**src/rtl/instr_fetch_seq.sv**
```systemverilog
// Instruction fetch/sequencing unit: owns the PC, fetches 16-bit words over a req/ack handshake,
// splits them into decoder fields and applies ldpc/halt. Optional fetch timeout: FETCH_TIMEOUT_EN.
module instr_fetch_seq #(
  parameter int unsigned     PC_W        = 8,
  parameter logic [PC_W-1:0] RESET_PC    = {PC_W{1'b0}},
  parameter int unsigned     TIMEOUT_CYC = 15
) (
  input  logic            clk_i,
  input  logic            rst_i,
  input  logic            start_i,
  output logic            imem_req_o,
  output logic [PC_W-1:0] imem_addr_o,
  input  logic            imem_ack_i,
  input  logic [15:0]     imem_rdata_i,
  output logic [2:0]      opcode_o,
  output logic [1:0]      rd_o,
  output logic [1:0]      rs_o,
  output logic [1:0]      rt_o,
  output logic [7:0]      imm_o,
  output logic            instr_valid_o,
  input  logic            ldpc_i,
  input  logic            halt_i,
  output logic [PC_W-1:0] pc_o,
  output logic            halted_o,
  output logic            fault_o
);

  typedef enum logic [1:0] {
    IDLE   = 2'd0,
    FETCH  = 2'd1,
    EXEC   = 2'd2,
    HALTED = 2'd3
  } state_e;

  localparam logic [PC_W-1:0] PC_ONE = {{(PC_W-1){1'b0}}, 1'b1};

  state_e          state_q, state_d;
  logic [PC_W-1:0] pc_q, pc_d;
  logic            req_q, req_d;
  logic            valid_q, valid_d;
  logic            halted_q, halted_d;
  logic            fault_q, fault_d;
  logic [2:0]      opcode_q, opcode_d;
  logic [1:0]      rd_q, rd_d;
  logic [1:0]      rs_q, rs_d;
  logic [1:0]      rt_q, rt_d;
  logic [7:0]      imm_q, imm_d;

`ifdef FETCH_TIMEOUT_EN
  localparam int unsigned CNT_W = (TIMEOUT_CYC > 1) ? $clog2(TIMEOUT_CYC) : 1;
  localparam logic [CNT_W-1:0] CNT_LAST = CNT_W'(TIMEOUT_CYC - 1);
  logic [CNT_W-1:0] cnt_q, cnt_d;
`endif

  // State register and all registered outputs
  always_ff @(posedge clk_i) begin
    if (rst_i) begin
      state_q  <= IDLE;
      pc_q     <= RESET_PC;
      req_q    <= 1'b0;
      valid_q  <= 1'b0;
      halted_q <= 1'b0;
      fault_q  <= 1'b0;
      opcode_q <= 3'd0;
      rd_q     <= 2'd0;
      rs_q     <= 2'd0;
      rt_q     <= 2'd0;
      imm_q    <= 8'd0;
`ifdef FETCH_TIMEOUT_EN
      cnt_q    <= {CNT_W{1'b0}};
`endif
    end else begin
      state_q  <= state_d;
      pc_q     <= pc_d;
      req_q    <= req_d;
      valid_q  <= valid_d;
      halted_q <= halted_d;
      fault_q  <= fault_d;
      opcode_q <= opcode_d;
      rd_q     <= rd_d;
      rs_q     <= rs_d;
      rt_q     <= rt_d;
      imm_q    <= imm_d;
`ifdef FETCH_TIMEOUT_EN
      cnt_q    <= cnt_d;
`endif
    end
  end

  // Next-state and next-output logic; req/valid are computed for the state being entered
  always_comb begin
    state_d  = state_q;
    pc_d     = pc_q;
    req_d    = 1'b0;
    valid_d  = 1'b0;
    halted_d = halted_q;
    fault_d  = fault_q;
    opcode_d = opcode_q;
    rd_d     = rd_q;
    rs_d     = rs_q;
    rt_d     = rt_q;
    imm_d    = imm_q;
`ifdef FETCH_TIMEOUT_EN
    cnt_d    = cnt_q;
`endif
    case (state_q)
      IDLE: begin
        if (start_i) begin
          state_d = FETCH;
          req_d   = 1'b1;
`ifdef FETCH_TIMEOUT_EN
          cnt_d   = {CNT_W{1'b0}};
`endif
        end else begin
          state_d = IDLE;
        end
      end
      FETCH: begin
        if (imem_ack_i) begin
          opcode_d = imem_rdata_i[15:13];
          rd_d     = imem_rdata_i[12:11];
          rs_d     = imem_rdata_i[10:9];
          rt_d     = imem_rdata_i[8:7];
          imm_d    = imem_rdata_i[7:0];
          valid_d  = 1'b1;
          state_d  = EXEC;
`ifdef FETCH_TIMEOUT_EN
        end else if (cnt_q == CNT_LAST) begin
          fault_d  = 1'b1;
          halted_d = 1'b1;
          state_d  = HALTED;
        end else begin
          cnt_d    = cnt_q + {{(CNT_W-1){1'b0}}, 1'b1};
          req_d    = 1'b1;
        end
`else
        end else begin
          req_d    = 1'b1;
        end
`endif
      end
      EXEC: begin
        // halt has priority over a simultaneous branch
        if (halt_i) begin
          halted_d = 1'b1;
          state_d  = HALTED;
        end else begin
          if (ldpc_i) begin
            pc_d = imm_q[PC_W-1:0];
          end else begin
            pc_d = pc_q + PC_ONE;
          end
          req_d   = 1'b1;
          state_d = FETCH;
`ifdef FETCH_TIMEOUT_EN
          cnt_d   = {CNT_W{1'b0}};
`endif
        end
      end
      HALTED: begin
        halted_d = 1'b1;
        state_d  = HALTED;
      end
      default: begin
        state_d = IDLE;
      end
    endcase
`ifndef FETCH_TIMEOUT_EN
    fault_d = 1'b0;
`endif
  end

  assign imem_req_o    = req_q;
  assign imem_addr_o   = pc_q;
  assign pc_o          = pc_q;
  assign instr_valid_o = valid_q;
  assign halted_o      = halted_q;
  assign fault_o       = fault_q;
  assign opcode_o      = opcode_q;
  assign rd_o          = rd_q;
  assign rs_o          = rs_q;
  assign rt_o          = rt_q;
  assign imm_o         = imm_q;

endmodule

```
**config.mk**
```make
export PLATFORM = asap7
export DESIGN_NAME = instr_fetch_seq
export DESIGN_NICKNAME = d
export VERILOG_FILES = /design/src/rtl/instr_fetch_seq.sv
export SDC_FILE = /design/constraint.sdc
export NUM_CORES = 1
export LEC_CHECK = 0
export BUFFER_PORTS_ARGS = -buffer_cell BUFx2_ASAP7_75t_R
export CAP_MARGIN = 15
export CORE_MARGIN = 1.2
export CORE_UTILIZATION = 50
export CORNER = TC
export DETAILED_ROUTE_END_ITERATION = 6
export GPL_ROUTABILITY_DRIVEN = 1
export PLACE_DENSITY = 0.85
export SLEW_MARGIN = 15
export SYNTH_ARGS = -nofsm -noshare
export SYNTH_HDL_FRONTEND = slang
export SYNTH_SLANG_ARGS = --single-unit
```
**constraint.sdc**
```tcl
# times in ps, capacitances in fF
create_clock -name clk_i -period 715 [get_ports clk_i]
set_clock_uncertainty 5 [all_clocks]
set_input_delay 107.25 -clock clk_i [delete_from_list [all_inputs] [get_ports clk_i]]
set_output_delay 107.25 -clock clk_i [all_outputs]
set_load 1 [all_outputs]
```
Yosys cells after proc, flatten, opt, wreduce, memory -nomap -nowiden
Index checks and enable logic that the tools add are counted.
{ "word_totals": {"elab_cells": 36, "output_inout_bits": 37, "regBits": 30, "inputBits": 22} }
{ "classes": {"n_bitwise": 2, "reduce_logical": 6, "eq_ne": 5, "n_mux": 12, "n_addsub": 1} }
{ "op_table": {"columns": ["op", "n"], "rows": [
  ["$add A8 B1 Y8 const B", 1],
  ["$mux W8", 1],
  ["$pmux W2 S4", 1],
  ["$mux W1", 6],
  ["$reduce_and A2 Y1", 3],
  ["$eq A2 B2 Y1 const B", 2],
  ["$mux W2", 2],
  ["$ne A2 B2 Y1 const B", 2],
  ["$pmux W1 S3", 1],
  ["$eq A2 B1 Y1 const B", 1],
  ["$logic_not A2 Y1", 1],
  ["$not A1 Y1", 2],
  ["$pmux W1 S2", 1],
  ["$reduce_bool A2 Y1", 1],
  ["$reduce_or A2 Y1", 1]
]} }

Logic depth before layout (Yosys ltp)
Gate-level depths: netlist of the first run.
{ "logic_depth": {"depth_word": 3, "depth_mapped": 6, "depth_no_buf": 4} }

Worst setup path after synthesis of the first run
Ideal clock, no wire load.
{ "synth_path": {"path_type": "input-to-reg", "startpoint": "in imem_ack_i", "endpoint": "reg imm_q[4], in the netlist imm_o[4]", "setup_ps": 20.1, "setup_slack_ps": 438.3, "t_arrival_ps": 251.6, "t_required_ps": 689.9, "path_stages": 6, "n_path_buf": 2, "path_cell_list": "INVx1 OR3x1 BUFx2 BUFx2 NAND2x1 OA211x2"} }
{ "synth_via": {"elab_chain_cells": 1} }
{ "synth_rtl": {"columns": ["item", "line_no", "source"], "rows": [
  ["from (decl)", "13", "input logic imem_ack_i,"],
  ["$reduce_and A2 Y1 (no source line)", null, null],
  ["to (signal assigned)", "83", "imm_q <= imm_d;"],
  ["to (decl)", "47", "logic [7:0] imm_q, imm_d;"]
]} }
Every way passes these cells.
A chain may end at the register's enable or synchronous reset.

Worst setup path after layout of the first run
{ "layout_path": {"startpoint": "reg pc_q[0], in the netlist imem_addr_o[0]", "endpoint": "out imem_addr_o[0]"} }
{ "layout_rtl": {"columns": ["item", "line_no", "source"], "rows": [
  ["from (decl)", "38", "logic [PC_W-1:0] pc_q, pc_d;"],
  ["from (signal assigned)", "74", "pc_q <= pc_d;"],
  ["to (decl)", "12", "output logic [PC_W-1:0] imem_addr_o,"]
]} }
No word-level cell between the ends.

==> results of run 1 <==
[metrics by stage]
stage / std cells / area, µm²
finish: 263 / 25.4
global placement: 253 / 24.2
global route: 263 / 25.4
CTS: 261 / 25.1
floorplan: 171 / 20.2
detailed placement: 253 / 24.2
[kinds of logic after synthesis]
logic type,synth area share
AO/OA/AOI/OAI,0.238
other,0.00217
AND/OR/NAND/NOR,0.201
buffers and inverters,0.140
flip-flops,0.419
[worst max-delay path by stage]
stage | to | slack [ps] | cells after the start | from
global route | pc_o[0] | 410 | 2 | imem_addr_o[0]
finish | imem_addr_o[0] | 421 | 2 | imem_addr_o[0]
floorplan | imm_o[4] | 438 | 6 | imem_ack_i
CTS | imm_o[1] | 418 | 5 | imem_ack_i
global placement | rt_o[0] | 365 | 5 | imem_ack_i
detailed placement | imm_o[1] | 362 | 5 | imem_ack_i
[layout make-up]
class,instances,share of cell area
Multi-Input combinational cell,89,0.349
Tap cell,44,0.0505
Clock buffer,8,0.0333
Tie cell,1,0.00172
Sequential cell,29,0.333
Inverter,33,0.0569
Timing Repair Buffer,59,0.175
[flip-flops by register name, indices dropped and copies added, names as in the netlist]
name / count
halted_o: 1
imem_addr_o: 8
imem_req_o: 1
imm_o: 7
instr_valid_o: 1
opcode_o: 3
rd_o: 2
rs_o: 2
rt_o: 2
state_q: 2
[synth_stat cells]
master	n	area, µm²
OAI22x1	1	0.146
AND5x1	1	0.117
INVx1	33	1.44
BUFx2	19	1.39
AO221x1	1	0.146
DFFHQNx1	29	8.46
OA211x2	18	2.10
AOI21x1	5	0.583
NAND2x1	22	1.92
OR3x1	6	0.525
OAI21x1	2	0.233
TIELOx1	1	0.0437
AND2x2	3	0.262
OR4x2	2	0.233
NOR2x1	3	0.262
OA21x2	5	0.510
AO32x1	1	0.117
AO21x1	11	0.962
OR4x1	3	0.306
AND3x1	5	0.437
[per-layer routing]
metal  part of all wire  global-route usage  vias up
M1                    -                   -      643
M2                 0.37               0.129      787
M4                 0.11              0.0389       38
M6                    0                   0        0
M3                 0.44               0.114       99
M5                0.079              0.0410        0
M7                    0                   0        -
[report_power, final]
group | switching [mW] | internal, mW
clock network | 0.0164 | 0.0201
registers | 0.00221 | 0.0514
logic | 0.00751 | 0.00875
==> key figures, run 1 <==
Worst setup path
  • CP peak stage delay: 76 ps
  • Critical R2R Capture: imem_addr_o[7]
  • CP Class: flip-flop to primary output
  • Slack of the worst reg-to-reg path: 440 ps
  • Bufs and invs on worst path: 2
  • Crit path max fanout: 7
  • WP data arrival: about 180 ps
  • Slowest stage cell on the critical path: DFFHQNx1
  • Crit-path cells: INVx1, BUFx2
  • WP data required: 603 ps
  • Delay-heaviest family, CP: flip-flops
  • R2R Path Start: imem_addr_o[0]
  • Reg2reg path depth: 4
  • Startpoint types: flip-flop
  • Worst Setup End Kind: primary output

Clocking
  • Inserted Clock Buffers: 5
  • PostCTS Resize Cnt: 0
  • Clock transition at path regs: 28 ps
  • H-tree Lvls: 2
  • Clock sink count: 29
  • Root buffer cell: BUFx2
  • # Post-CTS Setup Buffers: 0
  • Hold-fix buffers, CTS: 0
  • Clk buf depth: 2
  • CTS tree: done
  • Worst skew pair latency: 50 ps

Layout
  • Fin nets: 240
  • Share of layout cells above drive strength 1: 0.434
  • Final Core Density: 0.682
  • Multi-input logic area: 8.86 µm²
  • Commonest non-fill, non-tap cell in the layout: BUFx2
  • Filler instances: 203
  • Reg area: 8.46 µm²
  • # diodes: 0
  • Most frequent cells in the layout: BUFx2 (63), INVx1 (33), DFFHQNx1 (29)
  • Area grow syn2layout: 25.7%

STA
  • Final WS setup: between 400 and 500 ps
  • Slew HR: 0.597
  • Fin Setup TNS: 0 ps
  • Worst slew pin tran: roughly 130 ps
  • Hold Vio Cnt, Final: 0
  • Tcrit/Tclk final: 0.411
  • Final min period: 294 ps
  • Hold slack final: 47.8 ps
  • RSZ-0062 raised after global routing: false
  • Setup Viol. Count Final: 0
  • Highest clock rate: around 3.4 GHz
  • Pins Over Slew Limit: 0

Detailed routing
  • Routed Wire Length: just under 400 µm
  • DRC violations left: 0
  • M4 Wirelength: 44 µm
  • Wire length on M3: 172 µm
  • DR WL/cell: 1.49 µm
  • Routed length on M2: roughly 140 µm
  • Vias per inst: 5.96
  • Via count: ~1600
  • Antenna viol nets, final: 0
  • Initial drt markers: 24
  • First-pass DRT Iterations: 2

Die
  • Site Rows: 22
  • Full die area: 76.7 µm²
  • Die W: 8.76 µm
  • Top Ports: between 50 and 60
  • Core area: 37.2 µm²
  • Initial Utilization: 0.543
  • Die Span Y: a little under 9 µm

GRT
  • First-pass GRT wire length: 638 µm
  • Largest net degree at the start of global routing: 34
  • Remaining global-route overflow: 0
  • Vias in the first global route: 1500
  • GRT Resource Usage Total: 0.0650

Pwr
  • Power Density: 4190 nW/µm²
  • Max IR drop VDD: approximately 1200 µV
  • Leak pwr: 23.6 nW
  • Total chip power: between 100 and 150 µW

Synthesis
  • Synth unique cells: 20
  • Yosys warnings: 1
  • Flops & latches, synth: 29
  • Syn_nets: 193
  • Seq/Total Area, Yosys: 0.419
  • Cell Area, Synth: between 20 and 25 µm²
  • Synth Instances: 171
  • Average size of a mapped cell: 0.118 µm²

Placed design
  • Dpl hpwl: 296 µm
  • Port bufs: 57
  • GPL Wtd Cong: 0.494
  • DP Worst Slack: around 360 ps

Hold path
  • Hold Path Origin: halted_o
  • WHS Path Cells: 1
  • HP Class: flip-flop to flip-flop
  • Hold worst-path end: halted_o

Run
  • MaxCap Viol Count: 0

Run status
  • Status: complete, no violations
(Power assumes the default switching activity.)
==> inputs of run 2 (changes only) <==
- ABC_AREA: unset -> 1
- CORE_UTILIZATION: 50 -> 46
- PLACE_DENSITY: 0.85 -> 0.81
- clock period: 715 -> 270 ps (I/O delays scaled with it)
==> run 2 against run 1 <==
Via count is 3.5% higher. Sequential share of layout area fell by 1.6 points. Final area increased by 5.1%. Non-clock buffer count rose by 3. Total power rose to 2.6 times the previous value. Critical path type is now flip-flop to flip-flop. Utilization is 7.7 points lower.
==> key figures, run 2 <==
Worst setup path
  • WP data required: 313 ps (-290 ps)
  • Slowest stage cell on the critical path: DFFHQNx1
  • WP data arrival: 277 ps (+95 ps)
  • Startpoint types: flip-flop
  • Delay-heaviest family, CP: flip-flops
  • Slack of the worst reg-to-reg path: 36 ps (-404 ps)
  • CP Class: flip-flop to flip-flop
  • Crit path max fanout: 6 (-1)
  • Worst Setup End Kind: flip-flop
  • Bufs and invs on worst path: 2 (unchanged)
  • CP peak stage delay: 76 ps (about the same)
  • Crit-path cells: INVx4, AND3x1, BUFx3, OA21x2, AO21x1, NOR2x2

Clocking
  • CTS tree: done
  • H-tree Lvls: 2 (unchanged)
  • Inserted Clock Buffers: 5 (unchanged)
  • Clock transition at path regs: 28 ps (about the same)
  • PostCTS Resize Cnt: 0 (unchanged)
  • Worst skew pair latency: 50 ps (about the same)
  • Hold-fix buffers, CTS: 0 (unchanged)
  • Clk buf depth: 2 (unchanged)
  • Clock sink count: 29 (unchanged)
  • # Post-CTS Setup Buffers: 0 (unchanged)
  • Root buffer cell: BUFx2

Pwr
  • Leak pwr: 24.9 nW (+5.8%)
  • Switching fraction of total power: 0.274 (+0.0286)
  • Sequential power share: 0.528 (+0.024)
  • Max IR drop VDD: 2100 µV (+73%)
  • Power Density: 10300 nW/µm² (+140%)
  • Internal power: 198 µW (+150%)
  • Combinational power share: 0.212 (+0.059)
  • Total chip power: 274 µW (+160%)
  • Clock network power share: 0.260 (-0.083)
  • Switching power of the nets: 75.1 µW (+190%)

Detailed routing
  • First-pass DRT Iterations: 3 (+1)
  • Antenna viol nets, final: 0 (unchanged)
  • Routed length on M2: 173 µm (+20%)
  • DR WL/cell: 1.57 µm (+5.6%)
  • Via count: 1622 (+3.5%)
  • M4 Wirelength: 58 µm (+32%)
  • Vias per inst: 5.86 (-1.7%)
  • Routed Wire Length: 436 µm (+11%)
  • Initial drt markers: 42 (+75%)
  • DRC violations left: 0 (unchanged)
  • Wire length on M3: 183 µm (+6.4%)

Die
  • Full die area: 85.8 µm² (+12%)
  • Initial Utilization: 0.492 (-0.0510)
  • Top Ports: 59 (unchanged)
  • Core area: 44.1 µm² (+18%)
  • Die Span Y: 9.27 µm (+5.8%)
  • Die W: 9.27 µm (+5.8%)
  • Site Rows: 24 (+9.1%)

STA
  • Fin Setup TNS: 0 ps (unchanged)
  • Highest clock rate: 4.27 GHz
  • Worst slew pin tran: 108 ps (-21.4 ps)
  • Hold slack final: 2.98 ps (-44.8 ps)
  • Slew HR: 0.664 (+0.0670)
  • Pins Over Slew Limit: 0 (unchanged)
  • Hold Vio Cnt, Final: 0 (unchanged)
  • Final min period: 234 ps
  • Setup Viol. Count Final: 0 (unchanged)
  • Tcrit/Tclk final: 0.868
  • RSZ-0062 raised after global routing: false

Synthesis
  • Average size of a mapped cell: 0.120 µm² (+2.0%)
  • Synth Instances: 180 (+5.3%)
  • Seq/Total Area, Yosys: 0.390 (-0.0287)
  • Largest cells by area after synthesis: DFFHQNx1 (39%), OA211x2 (8.6%), OR4x1 (7.5%), INVx1 (6.3%), BUFx2 (5.7%)
  • Cell accounting for the most synthesized area: DFFHQNx1
  • Post-synth top cells: INVx1 (31), DFFHQNx1 (29), BUFx2 (17)
  • Share of the synthesized area in the top cell type: 0.390 (-0.0287)
  • Ys async rst share: 0 (unchanged)
  • Syn_nets: 202 (+4.7%)
  • Flops & latches, synth: 29 (unchanged)
  • Synth unique cells: 26 (+30%)
  • Yosys warnings: 1 (unchanged)
  • Cell Area, Synth: 21.7 µm² (+7.4%)
  • Synth Flop Type: DFFHQNx1
  • Count leader, synth: INVx1

Layout
  • Commonest non-fill, non-tap cell in the layout: BUFx2
  • Most frequent cells in the layout: BUFx2 (65), INVx1 (31), DFFHQNx1 (29)
  • # diodes: 0 (unchanged)
  • Fin nets: 250 (+4.2%)
  • Largest register FFs: 8 (unchanged)
  • Filler instances: 263 (+30%)
  • Share of layout cells above drive strength 1: 0.472 (+0.0378)
  • Reg area: 8.46 µm² (unchanged)
  • Multi-input logic area: 9.96 µm² (+12%)
  • Area grow syn2layout: 23.0%

Hold path
  • HP Class: primary input to flip-flop

Placed design
  • Port bufs: 57 (unchanged)
  • Dpl hpwl: 346 µm (+17%)
  • GPL Wtd Cong: 0.497 (+0.71%)

GRT
  • Remaining global-route overflow: 0 (unchanged)
  • First-pass GRT wire length: 722 µm (+13%)
  • Largest net degree at the start of global routing: 21 (-38%)
  • GRT Resource Usage Total: 0.0647 (-0.000220)
  • Vias in the first global route: 1628 (+8.5%)

Run
  • MaxCap Viol Count: 0 (unchanged)

Run status
  • Status: complete, no violations
## run 2: changes by cell type after synthesis, sizes merged, moves of 3 or more
cell   change
OA21       +4
NAND2     -11
OR3        -4
OR4       +11
AO21       -6
AND2       +3
NOR2       +8
## run 2: cell type report
class | instances | share of cell area
tap | 48 | 0.0525
inverter | 34 | 0.0590
timing repair buffer | 62 | 0.174
multi-input combinational | 95 | 0.373
sequential | 29 | 0.317
tie | 1 | 0.00164
clock buffer | 8 | 0.0219
## run 2: kinds of logic (layout without fill, tap and decap cells)
kind of cell,after synthesis,count (layout),share of synthesized area
buffers and inverters,55,104,0.149
AND/OR/NAND/NOR,54,54,0.249
AO/OA/AOI/OAI,40,40,0.202
flip-flops,29,29,0.390
other,1,1,0.00202
XOR/XNOR,1,1,0.00740
## run 2: worst paths after layout
check / start / end / cells after the start
max: state_q[1] / imem_addr_o[3] / 6
min: rst_i / imem_addr_o[5] / 2
max reg2reg: state_q[1] / imem_addr_o[3] / 6
min reg2reg: halted_o / halted_o / 2
## run 2: per-layer routing
metal	vias up	global-route usage	share of wire
M7	-	0	0
M6	0	0	0
M5	0	0.0249	0.048
M4	25	0.0488	0.13
M3	102	0.110	0.42
M2	819	0.137	0.40
M1	676	-	-
## run 2: worst register-to-register path: cells and delay by family, from the launching register on
| kind | cells | stage delay (ps) |
|---|---|---|
| AND/OR/NAND/NOR | 2 | 56 |
| buffers and inverters | 2 | 47 |
| flip-flops | 1 | 76 |
| AO/OA/AOI/OAI | 2 | 49 |
## run 2: power by group through the flow
stage / Clock (mW) / Sequential (mW) / Combinational [mW]
6_report: 0.0712 / 0.144 / 0.0579
5_1_grt: 0.0763 / 0.145 / 0.0611
4_1_cts: 0.0720 / 0.144 / 0.0584
3_5_place_dp: 0 / 0.150 / 0.0580
3_3_place_gp: 0 / 0.150 / 0.0580
2_1_floorplan: 0 / 0.149 / 0.0424
## run 2: stage by stage
| step | worst slack, ps | cells | cell area, µm² | util |
|---|---|---|---|---|
| floorplan | 38.3 | 180 | 21.7 | - |
| detailed placement | 35.6 | 269 | 26.1 | 0.592 |
| finish | 35.5 | 277 | 26.7 | 0.605 |
| CTS | 35.9 | 277 | 26.7 | 0.605 |
| global route | 30.3 | 277 | 26.7 | 0.605 |
| global placement | 38.9 | 269 | 26.1 | 0.592 |
==> inputs of run 3 (changes only) <==
- CORE_UTILIZATION: 46 -> 50
- PLACE_DENSITY: 0.81 -> 0.84
- clock period: 270 -> 240 ps (I/O delays scaled with it)
==> run 3 against run 2 <==
Hold slack improved by 13 ps. Die area decreased by 6.0%. Wire length increased by 0.69%. Global-route usage increased by 0.64 points. Final area increased by 2.6%. Sequential power increased by 13%. Clock-buffer cell count unchanged. Register-to-register slack got worse by 11 ps. Setup slack got worse by 11 ps. Flip-flop and latch count unchanged. Clock power increased by 46%. Largest power group unchanged.
==> key figures, run 3 (synthesized netlist as in run 2, its figures left out) <==
Run status
  • Status: complete, no violations

GRT
  • Vias in the first global route: 1656 (+1.7%)
  • Largest net degree at the start of global routing: 18 (-14%)
  • First-pass GRT wire length: 730 µm (+1.1%)
  • Remaining global-route overflow: 0 (unchanged)
  • GRT Resource Usage Total: 0.0711 (+0.00638)

Layout
  • Share of layout cells above drive strength 1: 0.487 (+0.0157)
  • Largest register FFs: 8 (unchanged)
  • Area grow syn2layout: 26.2%
  • Fin nets: 257 (+2.8%)
  • # diodes: 0 (unchanged)
  • Commonest non-fill, non-tap cell in the layout: BUFx2
  • Most frequent cells in the layout: BUFx2 (63), INVx1 (31), DFFHQNx1 (29)
  • Post-route cell area: 27.4 µm² (+2.6%)

Clocking
  • Root buffer cell: BUFx2
  • Inserted Clock Buffers: 5 (unchanged)
  • Clock sink count: 29 (unchanged)
  • H-tree Lvls: 2 (unchanged)
  • # Post-CTS Setup Buffers: 0 (unchanged)
  • Clk buf depth: 2 (unchanged)
  • PostCTS Resize Cnt: 0 (unchanged)
  • Clock transition at path regs: 28 ps (about the same)
  • CTS tree: done
  • Worst skew pair latency: 50 ps (about the same)

STA
  • Final min period: 215 ps (-19.2 ps)
  • Fin Setup TNS: 0 ps (unchanged)
  • Worst slew pin tran: 90.4 ps (-17.1 ps)
  • Tcrit/Tclk final: 0.897 (+0.0286)
  • RSZ-0062 raised after global routing: false
  • Pins Over Slew Limit: 0 (unchanged)
  • Setup Viol. Count Final: 0 (unchanged)
  • Hold Vio Cnt, Final: 0 (unchanged)
  • Slew HR: 0.717 (+0.0535)
  • Highest clock rate: 4.65 GHz (+8.9%)

Placed design
  • Dpl hpwl: 350 µm (+1.2%)
  • GPL Wtd Cong: 0.492 (-1.0%)
  • Post-place instance area: 26.5 µm² (+1.6%)
  • Port bufs: 57 (unchanged)

Worst setup path
  • Crit-path cells: INVx4, AND3x1, BUFx3, OA21x2, AO21x1, NOR2x2
  • Bufs and invs on worst path: 2 (unchanged)
  • WP data arrival: 257 ps (-20 ps)
  • Worst Setup End Kind: flip-flop
  • WP data required: 281 ps (-31 ps)
  • Slowest stage cell on the critical path: DFFHQNx1
  • Crit path max fanout: 8 (+2)
  • Startpoint types: flip-flop
  • CP Class: flip-flop to flip-flop
  • Delay-heaviest family, CP: flip-flops
  • CP peak stage delay: 67 ps (-10 ps)

Detailed routing
  • Vias per inst: 5.93 (+1.3%)
  • Via count: 1672 (+3.1%)
  • DR WL/cell: 1.56 µm (-1.1%)
  • DRC violations left: 0 (unchanged)
  • Routed Wire Length: 439 µm (+0.69%)
  • Initial drt markers: 17 (-60%)
  • Antenna viol nets, final: 0 (unchanged)
  • First-pass DRT Iterations: 3 (unchanged)

Hold path
  • HP Class: primary input to flip-flop

Pwr
  • Clock network power share: 0.311 (+0.051)
  • Total chip power: 334 µW (+22%)
  • Internal power: 246 µW (+24%)
  • Max IR drop VDD: 4440 µV (+110%)
  • Switching fraction of total power: 0.265 (-0.00943)
  • Power Density: 12200 nW/µm² (+19%)
  • Switching power of the nets: 88.6 µW (+18%)
  • Sequential power share: 0.485 (-0.043)
  • Leak pwr: 26.0 nW (+4.2%)
  • Combinational power share: 0.205 (-0.007)

Die
  • Die Span Y: 8.98 µm (-3.0%)
  • Initial Utilization: 0.534 (+0.0426)
  • Core area: 40.6 µm² (-8.0%)
  • Site Rows: 23 (-4.2%)
  • Top Ports: 59 (unchanged)
  • Full die area: 80.7 µm² (-6.0%)
  • Die W: 8.98 µm (-3.0%)

Run
  • MaxCap Viol Count: 0 (unchanged)
## run 3: cell count changes in the layout (fill, tap and decap cells not counted)
cell	before	now
BUFx6f	1	0
BUFx4f	0	2
BUFx2	65	63
BUFx3	4	11
BUFx10	0	1
## run 3: metrics by stage
| step | worst slack (ps) | cells | hold WS (ps) | utilization |
|---|---|---|---|---|
| final | 24.7 | 282 | 16.4 | 0.674 |
| after global routing | 18.0 | 282 | 15.1 | 0.674 |
| after CTS | 24.5 | 282 | 14.9 | 0.674 |
| after detailed placement | 25.2 | 273 | 57.6 | 0.653 |
| after global placement | 28.7 | 273 | 57.5 | 0.653 |
| after floorplan | 8.25 | 180 | 53.3 | - |
## run 3: layer usage
layer | GRT usage | wire (µm) | up-vias | part of all wire
M6 | 0 | 0 | 0 | 0
M1 | - | - | 690 | -
M5 | 0.0228 | 19 | 0 | 0.043
M7 | 0 | 0 | - | 0
M2 | 0.145 | 162 | 854 | 0.37
M3 | 0.129 | 191 | 102 | 0.44
M4 | 0.0542 | 66 | 26 | 0.15
## run 3: worst reg2reg max path, stage delays in order, from the launching register on
cell,delay [ps]
DFFHQNx1,67
INVx4,12
AND3x1,35
BUFx3,32
OA21x2,26
AO21x1,24
NOR2x2,12
## run 3: what timing repair did
action,in CTS,in global routing
endpoints found under the hold margin,3,0
setup endpoints to repair,0,0
hold buffers,1,0
## run 3: worst paths after layout
kind | slack (ps) | endpoint | cells after the start | start
worst max register to register | 25 | imem_addr_o[3] | 6 | state_q[1]
worst max-delay path | 25 | imem_addr_o[3] | 6 | state_q[1]
worst min-delay path | 16 | imem_addr_o[5] | 3 | rst_i
worst min register to register | 62 | halted_o | 2 | halted_o
## run 3: area by class of cell
cell class,count,area (µm²)
Clock buffer,8,0.802
Fill cell,221,13.2
Inverter,34,1.57
Multi-Input combinational cell,95,9.96
Sequential cell,29,8.46
Tap cell,46,1.34
Tie cell,1,0.0437
Timing Repair Buffer,69,5.19
## run 3: power groups by stage
stage / logic (mW) / clock network, mW / registers (mW)
after global routing: 0.0725 / 0.109 / 0.163
final: 0.0684 / 0.104 / 0.162
after floorplan: 0.0477 / 0 / 0.168
after CTS: 0.0690 / 0.105 / 0.162
after detailed placement: 0.0684 / 0 / 0.168
after global placement: 0.0679 / 0 / 0.168
